**config.mk**
```make
export PLATFORM = ihp-sg13g2
export DESIGN_NAME = tohost_monitor
export DESIGN_NICKNAME = d
export VERILOG_FILES = /design/src/rtl/tohost_pkg.sv /design/src/rtl/tohost_con_fifo.sv /design/src/rtl/tohost_monitor.sv
export SDC_FILE = /design/constraint.sdc
export NUM_CORES = 1
export LEC_CHECK = 0
export BUFFER_PORTS_ARGS = -buffer_cell sg13g2_buf_2
export CORE_MARGIN = 18
export CORE_UTILIZATION = 35
export DETAILED_ROUTE_END_ITERATION = 10
export SETUP_SLACK_MARGIN = 0.05
export SLEW_MARGIN = 20
export SYNTH_ARGS = -nofsm -noshare
export SYNTH_HDL_FRONTEND = slang
export SYNTH_HIERARCHICAL = 1
export SYNTH_SLANG_ARGS = --single-unit
```
**constraint.sdc**
```tcl
create_clock -name sysclk -period 3.65 [get_ports sysclk]
set_clock_uncertainty 0.15 [all_clocks]
set_input_delay 0.1825 -clock sysclk [delete_from_list [all_inputs] [get_ports sysclk]]
set_output_delay 0.1825 -clock sysclk [all_outputs]
set_load 0.01 [all_outputs]
```
**src/rtl/tohost_pkg.sv**
```systemverilog
// Shared definitions for the tohost monitor: FSM state encoding and protocol constants.
package tohost_pkg;

    typedef enum logic [2:0] {
        ST_IDLE,
        ST_RUN,
        ST_PASS,
        ST_FAIL,
        ST_TIMEOUT
    } state_t;

    // riscv-tests convention: writing 1 to tohost signals a passing test
    localparam int TOHOST_PASS_VAL = 1;

    function automatic logic isTerminal(input state_t s);
        return (s == ST_PASS) || (s == ST_FAIL) || (s == ST_TIMEOUT);
    endfunction

endpackage

```
**src/rtl/tohost_con_fifo.sv**
```systemverilog
// Small synchronous byte FIFO for the console channel. A push into a full FIFO
// is dropped and latches a sticky overflow flag, unless a pop frees a slot in
// the same cycle, in which case both happen.
module tohost_con_fifo
    import tohost_pkg::*;
#(
    parameter int DEPTH = 4
) (
    input  logic       i_clk,
    input  logic       i_rst,
    input  logic       i_push,
    input  logic [7:0] i_data,
    input  logic       i_ready,
    output logic       o_valid,
    output logic [7:0] o_data,
    output logic       o_overflow
);

    localparam int PW = $clog2(DEPTH);
    localparam logic [PW:0] FULL_COUNT = (PW+1)'(DEPTH);

    logic [7:0]  r_mem [DEPTH];
    logic [PW-1:0] r_rdPtr;
    logic [PW-1:0] r_wrPtr;
    logic [PW:0] r_count;
    logic        r_overflow;
    logic        w_empty;
    logic        w_full;
    logic        w_pop;
    logic        w_push;

    // Occupancy decode and the accepted push/pop strobes for this cycle
    always_comb begin
        w_empty = (r_count == '0);
        w_full  = (r_count == FULL_COUNT);
        w_pop   = !w_empty && i_ready;
        w_push  = i_push && (!w_full || w_pop);
    end

    // Storage, wrapping pointers, occupancy count and sticky overflow
    always_ff @(posedge i_clk or posedge i_rst) begin
        if (i_rst) begin
            for (int i = 0; i < DEPTH; i++) begin
                r_mem[i] <= '0;
            end
            r_rdPtr    <= '0;
            r_wrPtr    <= '0;
            r_count    <= '0;
            r_overflow <= 1'b0;
        end else begin
            if (w_push) begin
                r_mem[r_wrPtr] <= i_data;
                r_wrPtr        <= r_wrPtr + 1'b1;
            end
            if (w_pop) begin
                r_rdPtr <= r_rdPtr + 1'b1;
            end
            case ({w_push, w_pop})
                2'b10:   r_count <= r_count + 1'b1;
                2'b01:   r_count <= r_count - 1'b1;
                default: r_count <= r_count;
            endcase
            if (i_push && w_full && !w_pop) begin
                r_overflow <= 1'b1;
            end
        end
    end

    assign o_valid    = !w_empty;
    assign o_data     = r_mem[r_rdPtr];
    assign o_overflow = r_overflow;

endmodule

```
**src/rtl/tohost_monitor.sv**
```systemverilog
// Snoops the CPU data-memory write port, decodes the riscv-tests tohost
// protocol (1 = pass, other nonzero = fail with code value>>1), runs a
// watchdog and buffers console bytes. The tohost decision is taken on the
// same edge that captures the write, so flags appear one cycle after the
// write is presented and a write wins over a watchdog expiry on that edge.
module tohost_monitor
    import tohost_pkg::*;
#(
    parameter int ADDR_WIDTH     = 16,
    parameter int DATA_WIDTH     = 32,
    parameter int TOHOST_ADDR    = 16384,
    parameter int CONSOLE_ADDR   = 16388,
    parameter int TIMEOUT_CYCLES = 0,
    parameter int CNT_WIDTH      = 32,
    parameter int CON_DEPTH      = 4,
    parameter int LED_DIV        = 24
) (
    input  logic                    sysclk,
    input  logic                    rst,
    input  logic                    start,
    input  logic                    mem_wr_en,
    input  logic [ADDR_WIDTH-1:0]   mem_wr_addr,
    input  logic [DATA_WIDTH-1:0]   mem_wr_data,
    input  logic [DATA_WIDTH/8-1:0] mem_wr_strb,
    output logic                    done,
    output logic                    pass,
    output logic                    fail,
    output logic                    timeout,
    output logic [DATA_WIDTH-2:0]   fail_code,
    output logic [CNT_WIDTH-1:0]    cycle_count,
    output logic                    con_valid,
    output logic [7:0]              con_data,
    input  logic                    con_ready,
    output logic                    con_overflow,
    output logic                    led
);

    localparam int SW = DATA_WIDTH / 8;
    localparam logic [ADDR_WIDTH-1:0] TOHOST_A  = ADDR_WIDTH'(TOHOST_ADDR);
    localparam logic [ADDR_WIDTH-1:0] CONSOLE_A = ADDR_WIDTH'(CONSOLE_ADDR);
    localparam logic [CNT_WIDTH-1:0]  TIMEOUT_C = CNT_WIDTH'(TIMEOUT_CYCLES);
    localparam logic [DATA_WIDTH-1:0] PASS_V    = DATA_WIDTH'(TOHOST_PASS_VAL);

    state_t                r_state;
    state_t                w_nextState;
    logic [DATA_WIDTH-1:0] r_shadow;
    logic [DATA_WIDTH-1:0] w_merged;
    logic [DATA_WIDTH-2:0] r_failCode;
    logic [CNT_WIDTH-1:0]  r_cycleCount;
    logic [CNT_WIDTH-1:0]  w_countNext;
    logic [LED_DIV-1:0]    r_ledDiv;
    logic                  r_led;
    logic                  w_ledNext;
    logic                  w_tohostWr;
    logic                  w_consoleWr;
    logic                  w_timeoutHit;
    logic                  w_unusedAddrBits;

    // Byte offset within a word is irrelevant to the word-address match
    assign w_unusedAddrBits = ^mem_wr_addr[1:0];

    // Address decode, byte-strobe merge into the tohost shadow, saturating count
    always_comb begin
        w_tohostWr  = mem_wr_en && (mem_wr_addr[ADDR_WIDTH-1:2] == TOHOST_A[ADDR_WIDTH-1:2]);
        w_consoleWr = mem_wr_en && (mem_wr_addr[ADDR_WIDTH-1:2] == CONSOLE_A[ADDR_WIDTH-1:2])
                      && mem_wr_strb[0];
        w_merged = r_shadow;
        for (int i = 0; i < SW; i++) begin
            if (mem_wr_strb[i]) begin
                w_merged[8*i +: 8] = mem_wr_data[8*i +: 8];
            end
        end
        w_countNext  = (&r_cycleCount) ? r_cycleCount : r_cycleCount + CNT_WIDTH'(1);
        w_timeoutHit = (TIMEOUT_CYCLES != 0) && (w_countNext == TIMEOUT_C);
    end

    // Next-state and next-LED logic; tohost verdict takes priority over the watchdog
    always_comb begin
        w_nextState = r_state;
        case (r_state)
            ST_IDLE: begin
                if (start) begin
                    w_nextState = ST_RUN;
                end
            end
            ST_RUN: begin
                if (w_tohostWr && (w_merged == PASS_V)) begin
                    w_nextState = ST_PASS;
                end else if (w_tohostWr && (w_merged != '0)) begin
                    w_nextState = ST_FAIL;
                end else if (w_timeoutHit) begin
                    w_nextState = ST_TIMEOUT;
                end
            end
            default: w_nextState = r_state;
        endcase

        w_ledNext = 1'b0;
        if (w_nextState == ST_PASS) begin
            w_ledNext = 1'b1;
        end else if ((w_nextState == ST_RUN) && (r_state == ST_RUN)) begin
            w_ledNext = (&r_ledDiv) ? ~r_led : r_led;
        end
    end

    // FSM state register; terminal states hold until reset
    always_ff @(posedge sysclk or posedge rst) begin
        if (rst) begin
            r_state <= ST_IDLE;
        end else begin
            r_state <= w_nextState;
        end
    end

    // RUN-cycle counter, LED divider, tohost shadow, fail code and LED register
    always_ff @(posedge sysclk or posedge rst) begin
        if (rst) begin
            r_cycleCount <= '0;
            r_ledDiv     <= '0;
            r_shadow     <= '0;
            r_failCode   <= '0;
            r_led        <= 1'b0;
        end else begin
            if (r_state == ST_RUN) begin
                r_cycleCount <= w_countNext;
                r_ledDiv     <= r_ledDiv + 1'b1;
                if (w_tohostWr) begin
                    r_shadow <= w_merged;
                end
                if (w_nextState == ST_FAIL) begin
                    r_failCode <= w_merged[DATA_WIDTH-1:1];
                end
            end
            r_led <= w_ledNext;
        end
    end

    tohost_con_fifo #(
        .DEPTH(CON_DEPTH)
    ) u_conFifo (
        .i_clk      (sysclk),
        .i_rst      (rst),
        .i_push     (w_consoleWr),
        .i_data     (mem_wr_data[7:0]),
        .i_ready    (con_ready),
        .o_valid    (con_valid),
        .o_data     (con_data),
        .o_overflow (con_overflow)
    );

    assign done        = isTerminal(r_state);
    assign pass        = (r_state == ST_PASS);
    assign fail        = (r_state == ST_FAIL);
    assign timeout     = (r_state == ST_TIMEOUT);
    assign fail_code   = r_failCode;
    assign cycle_count = r_cycleCount;
    assign led         = r_led;

endmodule
```
# Word-level counts from Yosys, hierarchy flattened
# Cells that the tools add are included.
dict set report word_totals {
  wordCells 85
  reg_bits 163
  output_inout_bits 78
}
dict set report classes {
  eq_ne 14
  bitwise_logic 4
  mux 18
  order_cmp 3
  addsub 6
  reduce_logical 26
}
# cell count
set op_table {}
lappend op_table {{8-bit two-way mux} 7}
lappend op_table {{32-bit by 1-bit adder with 32-bit output (second input constant)} 1}
lappend op_table {{32-bit bitwise mux} 1}
lappend op_table {{32-bit by 1-bit equality test with 1-bit output (second input constant)} 1}
lappend op_table {{32-bit AND reduction} 1}
lappend op_table {{32-bit nonzero test} 1}
lappend op_table {{14-bit by 13-bit equality test with 1-bit output (second input constant)} 2}
lappend op_table {{24-bit by 1-bit adder with 24-bit output (second input constant)} 1}
lappend op_table {{24-bit AND reduction} 1}
lappend op_table {{8-bit binary-select mux with 2-bit select} 1}
lappend op_table {{8-bit demux with 2-bit select} 1}
lappend op_table {{3-bit by 2-bit equality test with 1-bit output (second input constant)} 4}
lappend op_table {{3-bit case mux with 2 select lines} 2}
lappend op_table {{1-bit logical AND} 11}
lappend op_table {{3-bit two-way mux} 3}
lappend op_table {{3-bit by 1-bit equality test with 1-bit output (second input constant)} 2}
lappend op_table {{3-bit equality test (second input constant)} 2}
lappend op_table {{3-bit greater-or-equal comparator (second input constant)} 2}
lappend op_table {{3-bit zero test} 2}
lappend op_table {{2-bit NOT with 3-bit output} 2}
lappend op_table {{2-bit AND reduction} 3}
lappend op_table {{2-bit by 1-bit adder with 2-bit output (second input constant)} 2}
lappend op_table {{3-bit by 1-bit adder with 3-bit output (second input constant)} 1}
lappend op_table {{1-bit zero test} 3}
lappend op_table {{9 further kinds} 14}

# Logic depth before layout (Yosys ltp)
# Gate-level depths: netlist of run 1.
dict set report logic_depth {
  ltp_word 10
  mapped_depth 10
  mapped_depth_nobuf 8
}

# Hierarchy
# The synthesis of run 1 kept the hierarchy.
# mod n_inst cells_per_inst area_per_inst_um2
set by_module_without_submodules {}
lappend by_module_without_submodules {tohost_monitor 1 490 10697.7}
lappend by_module_without_submodules {tohost_con_fifo 1 130 3391.1}

# Worst setup path before layout of run 1
# No wires, ideal clock.
dict set report synth_path {
  path_kind {input -> register}
  from {input mem_wr_en}
  to {register u_conFifo/r_mem[16] (netlist name)}
  required_time_ns 3.378
  t_arrival_ns 1.289
  setup_time_ns 0.122
  path_slack_ns 2.089
  path_buffers 2
  stages 10
  cell_sequence {inv_4 > nor4_2 > nand4_1 > nor2_1 > buf_8 > nand2_1 > a21oi_1 > nor2b_1 > buf_2 > mux2_1}
}
dict set report synth_between {
  elab_chain_cells 3
}
# item line_no
set synth_rtl {}
lappend synth_rtl {{start: declaration} tohost_monitor.sv:21} ;# input logic mem_wr_en,
lappend synth_rtl {{1-bit logical AND} tohost_monitor.sv:65} ;# w_consoleWr = mem_wr_en && (mem_wr_addr[ADDR_WIDTH-1:2] == CONSOLE_A[ADDR_WIDTH-1:2])
lappend synth_rtl {{1-bit logical AND} tohost_monitor.sv:66} ;# && mem_wr_strb[0];
lappend synth_rtl {{net w_consoleWr} tohost_monitor.sv:55} ;# logic w_consoleWr;
lappend synth_rtl {{1-bit logical AND} tohost_con_fifo.sv:37} ;# w_push = i_push && (!w_full || w_pop);
lappend synth_rtl {{end signal: indexed assignment} tohost_con_fifo.sv:52} ;# r_mem[r_wrPtr] <= i_data;
lappend synth_rtl {{end: declaration} tohost_con_fifo.sv:22} ;# logic [7:0] r_mem [DEPTH];
# The timed path passes the listed nets, and every way through them passes these cells.
# A chain may end at the register's enable or synchronous reset.

# Worst setup path after layout of run 1
dict set report layout_path {
  from {input mem_wr_strb[2]}
  to {register r_failCode[28], in the netlist fail_code[28]}
}
dict set report layout_between {
  elab_chain_cells 8
  word_cells_on_any_way 10
}
# item line_no
set layout_rtl {}
lappend layout_rtl {{start: declaration} tohost_monitor.sv:24} ;# input logic [DATA_WIDTH/8-1:0] mem_wr_strb,
lappend layout_rtl {{8-bit two-way mux *} tohost_monitor.sv:69} ;# if (mem_wr_strb[i]) begin
lappend layout_rtl {{32-bit nonzero test} tohost_monitor.sv:89} ;# end else if (w_tohostWr && (w_merged != '0)) begin
lappend layout_rtl {{1-bit logical AND} tohost_monitor.sv:89}
lappend layout_rtl {{3-bit two-way mux} tohost_monitor.sv:89}
lappend layout_rtl {{3-bit two-way mux *} tohost_monitor.sv:87} ;# if (w_tohostWr && (w_merged == PASS_V)) begin
lappend layout_rtl {{3-bit case mux with 2 select lines *} tohost_monitor.sv:80} ;# case (r_state)
lappend layout_rtl {{3-bit by 2-bit equality test with 1-bit output *} tohost_monitor.sv:130} ;# if (w_nextState == ST_FAIL) begin
lappend layout_rtl {{2-bit AND reduction (no source line) *} --}
lappend layout_rtl {{end signal: assignment} tohost_monitor.sv:131} ;# r_failCode <= w_merged[DATA_WIDTH-1:1];
lappend layout_rtl {{end: declaration} tohost_monitor.sv:48} ;# logic [DATA_WIDTH-2:0] r_failCode;
# Every way passes the cells marked *; elsewhere a longest branch is shown, timed or not.

==> qor.csv, run 1 <==
metric;value;unit
critPathLaunchType;primary input;
tns;0;ps
max_freq;441;MHz
endpoint_kind;register;
failed_checks;max-fanout violations;
viasPerCell;6.17;
fillerInstances;2262;
clkPwrFrac;38.9;%
vias;5224;
relSlewSlack;77.8;%
tightest_slew;556;ps
syn_inst;620;
period_minus_slack;2270;ps
ios;135;
clk_latency;370;ps
synth_area_leaders;dfrbpq_1 (56%), mux2_1 (15%), mux2_2 (3.0%), xnor2_1 (2.9%), mux4_1 (2.2%);
track_usage;6.10;%
grt_pass1_wl;39500;microns
seq_area_frac_synth;56.3;%
powerDensity;281;nW/um^2
place_hpwl;18700;microns
worstPathRequired;3750;ps
finalPower;4.82;mW
path_class;in2reg;
ys_types;41;
start_util;35.8;%
regToRegEndpoint;fail_code[28]$_DFFE_PP0P_;
gp_congestion;0.523;
final_net_count;903;
gr-total-overflow;0;
synth-seq-cells;162;
clk_pin_slew;30;ps
drt-wirelength-per-cell;30.0;microns
ff2ff_setup_slack;1690;ps
leakage;1510;nW
syn_nets;677;
slew_viol_final;0;
die_y;237;microns
die-area;56000;sq um
std_cell_rows;52;
cp_max_fo;8;
insertedDiodeCount;0;
hold_path.class;in2async;
wl;25400;microns
clock_sinks;162;
ff2ff_path_depth;8;
drt_pre_antenna_iters;5;
ant_nets;0;
cts_resized;0;
switching_share;16.2;%
setup_violations;0;
rsz0062_at_grt;no;
switchingPower;0.779;mW
fp.dieW;237;microns
pre_cts_ws;1330;ps
synthTopCellsByCount;dfrbpq_1 (162), mux2_1 (113), nand2_1 (37), nor2_1 (32), xnor2_1 (28);
htreeDepth;5;
r2r-start;r_shadow[21]$_DFFE_PP0P_;
clk_path_buf_depth;3;
drtIter0Drc;193;
p_int;4.04;mW
drive_above_1_share;26.0;%
root_buffer;buf_8;
seq_area;7940;sq um
timing.final.ws_setup;1380;ps
synth_most_common_cell;dfrbpq_1;
synth.avg_cell_area;22.7;sq um
yosysWarningCount;4;
ir_worst_vdd;2.78;mV
drv_fanout;1;
yosys.area.top_type;dfrbpq_1;
timing.max_cap.violations;0;
arrival;2370;ps
core_area;39300;sq um
hold_viol_final;0;
grt_pass1_vias;5834;
comb_power_share;7.6;%
numCtsBuffers;49;
syn_to_final_growth;21.9;%
grt_max_degree;17;
netlist_area;14100;sq um
p_seq_share;53.5;%
cts_tree;done;
synth_top_area_share;56.3;%
drc;0;
yosys_most_used_dff;dfrbpq_1;
tap_cells;0;
antenna_found_initial;0;
multi_input_area;5550;sq um
post-route-period-util;62.1;%
outcome;finished with violations;
portBuffers;131;
-- state kept, by name, indices dropped and copies added (netlist names) --
signal                cells
cycle_count              32
fail_code                31
led                       1
r_ledDiv                 24
r_shadow                 32
r_state                   2
u_conFifo/o_overflow      1
u_conFifo/r_count         3
u_conFifo/r_mem          32
u_conFifo/r_rdPtr         2
u_conFifo/r_wrPtr         2
-- metal layers --
layer	GRT usage (%)	up-vias	routed length, microns
Metal5	0	-	0
Metal4	0	0	263
Metal3	10.8	48	12400
Metal2	13.9	2408	12700
Metal1	-	2768	-
-- power groups by stage --
| stage | combinational (mW) | clock (mW) | sequential (mW) |
|---|---|---|---|
| floorplan | 0.247 | 0 | 2.60 |
| global placement | 0.343 | 0 | 2.60 |
| detailed placement | 0.345 | 0 | 2.60 |
| CTS | 0.370 | 1.91 | 2.58 |
| global route | 0.397 | 1.98 | 2.59 |
| finish | 0.367 | 1.88 | 2.58 |
-- per-stage QoR --
step | area, sq um | utilization [%] | hold WS [ps] | instances
2_1_floorplan | 14100 | - | 109 | 620
3_3_place_gp | 15100 | 38.3 | 119 | 758
3_5_place_dp | 15100 | 38.3 | 121 | 758
4_1_cts | 17200 | 43.6 | 5.73 | 846
5_1_grt | 17200 | 43.6 | 7.40 | 846
6_report | 17200 | 43.6 | 18.7 | 846
-- critical path, cell delays in order --
cell	delay, ps
dlygate4sd3_1	360
buf_2	120
buf_1	170
nor3_1	140
a22oi_1	120
or4_2	270
nor4_2	250
nor2b_2	140
buf_1	210
buf_1	220
mux2_2	180
-- cells in the final DEF (no fill, tap or decap), types with 16 or more instances in the layout --
cell	instances
buf_2	131
nand2_1	37
buf_8	33
mux2_2	21
nand3_1	21
mux2_1	113
a21oi_1	25
inv_1	17
dfrbpq_1	162
xnor2_1	28
nor2_1	32
buf_16	16
buf_1	37
dlygate4sd3_1	37
-- logic make-up after synthesis --
group | count (synthesis) | synth area share [%]
buffers and inverters | 47 | 4.22
flip-flops | 162 | 56.3
AO/OA/AOI/OAI | 37 | 2.50
other | 1 | 0.0515
AND/OR/NAND/NOR | 188 | 12.8
multiplexers | 142 | 19.7
XOR/XNOR | 43 | 4.43
-- what timing repair did --
| action | CTS | global route |
|---|---|---|
| hold endpoints to repair | 90 | 0 |
| hold buffers | 37 | 0 |
| setup buffers | 0 | 0 |
-- final cells by class --
class                           instances  share of cell area, %
Sequential cell                       162                   46.2
Multi-Input combinational cell        410                   32.3
Timing Repair Buffer                  205                   12.0
Clock buffer                           49                   8.76
Inverter                               17                  0.581
Clock inverter                          2                 0.0634
Tie cell                                1                 0.0423
-- worst max-delay path by stage --
stage / startpoint / endpoint / slack [ps]
3_3_place_gp: mem_wr_strb[2] / fail_code[28]$_DFFE_PP0P_ / 1370
2_1_floorplan: rst / cycle_count[0]$_DFFE_PP0P_ / 1020
5_1_grt: mem_wr_strb[2] / fail_code[28]$_DFFE_PP0P_ / 1250
4_1_cts: mem_wr_strb[2] / fail_code[28]$_DFFE_PP0P_ / 1370
6_report: mem_wr_strb[2] / fail_code[28]$_DFFE_PP0P_ / 1380
3_5_place_dp: mem_wr_strb[2] / fail_code[29]$_DFFE_PP0P_ / 1330
Note: power is estimated with default switching activity, not from simulation.
==> inputs of run 2 (changes only) <==
==> constraint.sdc (replaced) <==
create_clock -name sysclk -period 2.4 [get_ports sysclk]
set_clock_uncertainty 0.15 [all_clocks]
set_input_delay 0.12 -clock sysclk [delete_from_list [all_inputs] [get_ports sysclk]]
set_output_delay 0.12 -clock sysclk [all_outputs]
set_load 0.01 [all_outputs]
==> run 2 against run 1 <==
  * The run still ends with max-fanout violations unresolved
  * Register-to-register slack worse by 1000 ps
  * Global-route usage hardly changed
  * Clock power is 52% higher
  * Total power is 52% higher
  * Sequential share of layout area is 0.26 points lower
  * Utilization is 0.25 points higher
  * Sequential power is 52% higher
  * Worst hold slack worse by 5.5 ps
  * Die area stayed put
  * Critical path type unchanged
  * Highest routed layer unchanged
==> qor.csv, run 2 (synthesis results as in run 1) <==
metric;value;unit;change
clkPwrFrac;39.0;%;about the same
hold_viol_final;0;;unchanged
place_hpwl;18900;microns;+0.68%
leakage;1510;nW;-0.15%
tns;0;ps;unchanged
htreeDepth;5;;unchanged
numCtsBuffers;49;;unchanged
portBuffers;131;;unchanged
dp.cells;766;;+1.1%
die-area;56000;sq um;unchanged
rsz0062_at_grt;no;;
tightest_slew;372;ps;-184 ps
track_usage;6.14;%;+0.038 points
comb_power_share;7.7;%;about the same
ant_nets;0;;unchanged
metal4_usage;0;%;unchanged
critPathLaunchType;primary input;;
drv_fanout;1;;unchanged
drt-wirelength-per-cell;29.6;microns;-1.2%
failed_checks;max-fanout violations;;
p_int;6.15;mW;+52%
fin_area;17300;sq um;+0.57%
cts_tree;done;;
endpoint_kind;register;;
grt_max_degree;17;;unchanged
use_metal2;14.0;%;+0.055 points
clk_latency;370;ps;about the same
utilization;43.9;%;+0.25 points
finalPower;7.35;mW;+52%
powerDensity;426;nW/um^2;+52%
switching_share;16.3;%;+0.14 points
relSlewSlack;85.1;%;+7.3 points
slew_viol_final;0;;unchanged
clk_path_buf_depth;3;;unchanged
grt_pass1_wl;39600;microns;+0.22%
post-route-period-util;78.1;%;
final_cell_mix;dfrbpq_1 (162), buf_2 (134), mux2_1 (113), buf_1 (42), dlygate4sd3_1 (39);;
fillerInstances;2241;;-0.93%
arrival;1980;ps;-390 ps
ir_worst_vdd;15.8;mV;+470%
worstPathRequired;2500;ps;-1250 ps
ios;135;;unchanged
p_seq_share;53.4;%;about the same
drc;0;;unchanged
grt_pass1_vias;5776;;-0.99%
placed_area;15100;sq um;+0.43%
drtIter0Drc;245;;+27%
drt_pre_antenna_iters;4;;-1
std_cell_rows;52;;unchanged
tap_cells;0;;unchanged
insertedDiodeCount;0;;unchanged
period_minus_slack;1880;ps;
grt_busiest_layer;Metal2;;
cp_max_fo;8;;unchanged
wl;25300;microns;about the same
stdcell_count;856;;+1.2%
switchingPower;1.20;mW;+54%
clock_sinks;162;;unchanged
setup_violations;0;;unchanged
gr-total-overflow;0;;unchanged
hold_path.class;in2async;;
fp.dieW;237;microns;unchanged
outcome;finished with violations;;
syn_to_final_growth;22.6;%;
timing.max_cap.violations;0;;unchanged
clk_pin_slew;30;ps;about the same
grt_use_metal3;10.9;%;+0.093 points
final_common_cell;dfrbpq_1;;
final_net_count;913;;+1.1%
root_buffer;buf_8;;
vias;5147;;-1.5%
start_util;35.8;%;unchanged
die_y;237;microns;unchanged
core_area;39300;sq um;unchanged
viasPerCell;6.01;;-2.6%
drive_above_1_share;26.2;%;+0.16 points
antenna_found_initial;0;;unchanged
gp_congestion;0.520;;-0.50%
path_class;in2reg;;
max_freq;533;MHz;
[run 2: path summary, 6_finish.rpt]
| kind | slack, ps | cells past startpoint | end | start |
|---|---|---|---|---|
| worst min-delay path | 10 | 2 | u_conFifo/r_mem[6]$_DFFE_PP0P_ | rst |
| max in group asynchronous | 1530 | 5 | fail_code[9]$_DFFE_PP0P_ | rst |
| worst min register to register | 130 | 1 | r_ledDiv[16]$_DFFE_PP0P_ | r_ledDiv[16]$_DFFE_PP0P_ |
| min in group sysclk | 70 | 7 | u_conFifo/r_wrPtr[1]$_DFFE_PP0P_ | mem_wr_addr[5] |
| worst max-delay path | 520 | 11 | fail_code[16]$_DFFE_PP0P_ | mem_wr_strb[0] |
| worst max register to register | 650 | 8 | fail_code[16]$_DFFE_PP0P_ | r_shadow[21]$_DFFE_PP0P_ |
[run 2: power groups by stage]
stage                     Sequential (mW)  Clock (mW)  Combinational [mW]
after floorplan                      3.94           0               0.375
after global routing                 3.93        3.04               0.611
after global placement               3.95           0               0.527
final                                3.92        2.86               0.563
after detailed placement             3.95           0               0.531
after CTS                            3.92        2.91               0.570
[run 2: cell type report]
type | count | area, sq um | area share (%)
clock buffers | 49 | 1500 | 8.71
multi-input cells | 410 | 5550 | 32.1
clock inverters | 2 | 10.9 | 0.0630
tie cells | 1 | 7.26 | 0.0420
flip-flops and latches | 162 | 7940 | 46.0
inverters | 17 | 102 | 0.588
repair buffers | 215 | 2160 | 12.5
[run 2: worst max-delay path, cell delays in order]
cell and delay, ps:
dlygate4sd3_1 370, buf_2 140, buf_2 140, nor3_1 120
a21oi_1 70, or4_1 230, nor4_2 180, nor2b_2 140
buf_2 180, buf_1 140, mux2_1 150
[run 2: timing repair]
action | in CTS | in global routing
endpoints found under the hold margin | 102 | 0
setup buffers | 0 | 0
hold buffers | 39 | 0
setup endpoints to repair | 0 | 0
resized for setup | 0 | 0
[run 2: through the flow]
stage                     worst slack, ps  hold slack, ps
final                                 525            13.1
after global placement                411             118
after global routing                  433            27.2
after floorplan                       852            96.0
after CTS                             544            21.7
after detailed placement              399             123
[run 2: per-layer routing]
metal	share of wire, %	wire [microns]	vias to the layer above
Metal5	0	0	-
Metal2	51	12800	2330
Metal1	-	-	2791
Metal4	0.71	180	0
Metal3	49	12400	26
==> inputs of run 3 (changes only) <==
==> constraint.sdc (replaced) <==
create_clock -name sysclk -period 1.9 [get_ports sysclk]
set_clock_uncertainty 0.15 [all_clocks]
set_input_delay 0.095 -clock sysclk [delete_from_list [all_inputs] [get_ports sysclk]]
set_output_delay 0.095 -clock sysclk [all_outputs]
set_load 0.01 [all_outputs]
==> run 3 against run 2 <==
  * Combinational power up 27%
  * Routed wire length grew 2.2%
  * Utilization up 0.63 points
  * Clock-buffer cell count unchanged
  * Critical path type unchanged
  * Non-clock buffer count grew 23
  * Final cell count is 2.7% higher
  * The flow still finishes with violations (max-fanout violations)
  * Critical path depth fell by 2
  * Sequential share of layout area is 0.65 points lower
  * Die area stayed put
  * Largest power group unchanged
  * Clock power is 27% higher
  * Sequential power is 27% higher
  * Final area up 1.4%
==> qor.csv, run 3 (synthesis results as in run 1) <==
metric;value;unit;change
period_minus_slack;1720;ps;
tightest_slew;316;ps;-56.7 ps
regToRegEndpoint;r_shadow[22]$_DFFE_PP0P_;;
grt_max_degree;17;;unchanged
clk_latency;370;ps;about the same
cp-startpoint;mem_wr_data[18];;
wl;25900;microns;+2.2%
leakage;1500;nW;-0.89%
drc;0;;unchanged
relSlewSlack;87.4;%;+2.3 points
failed_checks;max-fanout violations;;
hold_path.class;in2reg;;
clock_sinks;162;;unchanged
critPathLaunchType;primary input;;
worstPathRequired;2000;ps;-500 ps
viasPerCell;6.05;;+0.56%
gr-total-overflow;0;;unchanged
insertedDiodeCount;0;;unchanged
numCtsBuffers;49;;unchanged
grt_pass1_wl;39900;microns;+0.73%
die_y;237;microns;unchanged
r2r-start;r_state[1]$_DFF_PP0_;;
grt_pass1_vias;5858;;+1.4%
timing.final.ws_setup;180;ps;-345 ps
arrival;1820;ps;-160 ps
track_usage;6.21;%;+0.071 points
drt-wirelength-per-cell;29.5;microns;-0.48%
timing.max_cap.violations;0;;unchanged
ios;135;;unchanged
htreeDepth;5;;unchanged
antenna_found_initial;0;;unchanged
die-area;56000;sq um;unchanged
core_area;39300;sq um;unchanged
pre_cts_ws;131;ps;-269 ps
rsz0062_at_grt;no;;
ff2ff_setup_slack;220;ps;-430 ps
drv_fanout;1;;unchanged
start_util;35.8;%;unchanged
tns;0;ps;unchanged
outcome;finished with violations;;
ir_worst_vdd;6.02;mV;-62%
vias;5315;;+3.3%
setup_violations;0;;unchanged
utilization;44.5;%;+0.63 points
syn_to_final_growth;24.3;%;
max_freq;581;MHz;
portBuffers;131;;unchanged
final_common_cell;dfrbpq_1;;
hold_depth;8;;
path_class;in2reg;;
clk_pin_slew;20;ps;about the same
final_net_count;936;;+2.5%
place_hpwl;19300;microns;+2.0%
ant_nets;0;;unchanged
std_cell_rows;52;;unchanged
hp-start;mem_wr_addr[5];;
drive_above_1_share;26.4;%;+0.23 points
drt_pre_antenna_iters;4;;unchanged
ff2ff_path_depth;7;;-1
powerDensity;531;nW/um^2;+25%
drtIter0Drc;191;;-22%
hold_slack;105;ps;+91.6 ps
hold_viol_final;0;;unchanged
final_cell_mix;dfrbpq_1 (162), buf_2 (138), mux2_1 (113), buf_1 (54), dlygate4sd3_1 (42);;
tap_cells;0;;unchanged
endpoint_kind;register;;
gp_congestion;0.517;;-0.67%
slew_viol_final;0;;unchanged
post-route-period-util;90.5;%;
cp_max_fo;8;;unchanged
root_buffer;buf_8;;
hold_end;u_conFifo/r_wrPtr[1]$_DFFE_PP0P_;;
cts_tree;done;;
clk_path_buf_depth;3;;unchanged
fp.dieW;237;microns;unchanged
run 3: cell types whose count changed in the layout (fill, tap and decap cells not counted):
| cell | change |
|---|---|
| dlygate4sd3_1 | +3 |
| buf_8 | +2 |
| buf_1 | +12 |
| buf_2 | +4 |
| buf_4 | +2 |
run 3: cell type report:
cell class	count	area, sq um
flip-flops and latches	162	7940
multi-input cells	410	5550
fillers	2245	21800
repair buffers	238	2410
tie cells	1	7.26
clock inverters	2	10.9
clock buffers	49	1500
inverters	17	102
run 3: timing repair:
| item | CTS | global route |
|---|---|---|
| setup buffers | 0 | 2 |
| setup endpoints to repair | 0 | 2 |
| endpoints found under the hold margin | 104 | 0 |
| resized for setup | 0 | 1 |
| hold buffers | 42 | 0 |
run 3: stage by stage:
stage,power [mW],instance area [sq um],std cells
after global placement,5.66,15300,784
after global routing,9.58,17500,879
after floorplan,5.45,14100,620
final,9.31,17500,879
after detailed placement,5.67,15300,784
after CTS,9.36,17500,877
run 3: how the worst max path moves through the flow:
stage / end / slack (ps) / cells after the start
2_1_floorplan: cycle_count[0]$_DFFE_PP0P_ / 380 / 1
3_3_place_gp: u_conFifo/r_mem[17]$_DFFE_PP0P_ / 140 / 11
4_1_cts: r_shadow[19]$_DFFE_PP0P_ / 110 / 7
5_1_grt: r_shadow[19]$_DFFE_PP0P_ / 110 / 7
3_5_place_dp: u_conFifo/r_mem[21]$_DFFE_PP0P_ / 130 / 11
6_report: fail_code[4]$_DFFE_PP0P_ / 180 / 9
run 3: power breakdown:
| part | total (mW) | switching, mW | internal (mW) |
|---|---|---|---|
| Combinational | 0.715 | 0.289 | 0.426 |
| Clock | 3.63 | 1.13 | 2.50 |
| Sequential | 4.96 | 0.111 | 4.85 |
| Total | 9.31 | 1.53 | 7.77 |
run 3: per-layer routing:
| layer | routed length (microns) | up-vias | track usage (%) | part of all wire (%) |
|---|---|---|---|---|
| Metal4 | 84 | 0 | 0 | 0.32 |
| Metal5 | 0 | - | 0 | 0 |
| Metal3 | 12500 | 21 | 10.9 | 48 |
| Metal2 | 13300 | 2455 | 14.3 | 51 |
| Metal1 | - | 2839 | - | - |
run 3: critical path, stage by stage:
cell           delay (ps)
dlygate4sd3_1         370
buf_2                 100
nor4_1                150
a22oi_1               150
or4_2                 270
nor4_2                190
nor2b_2               150
buf_2                 180
mux2_1                160
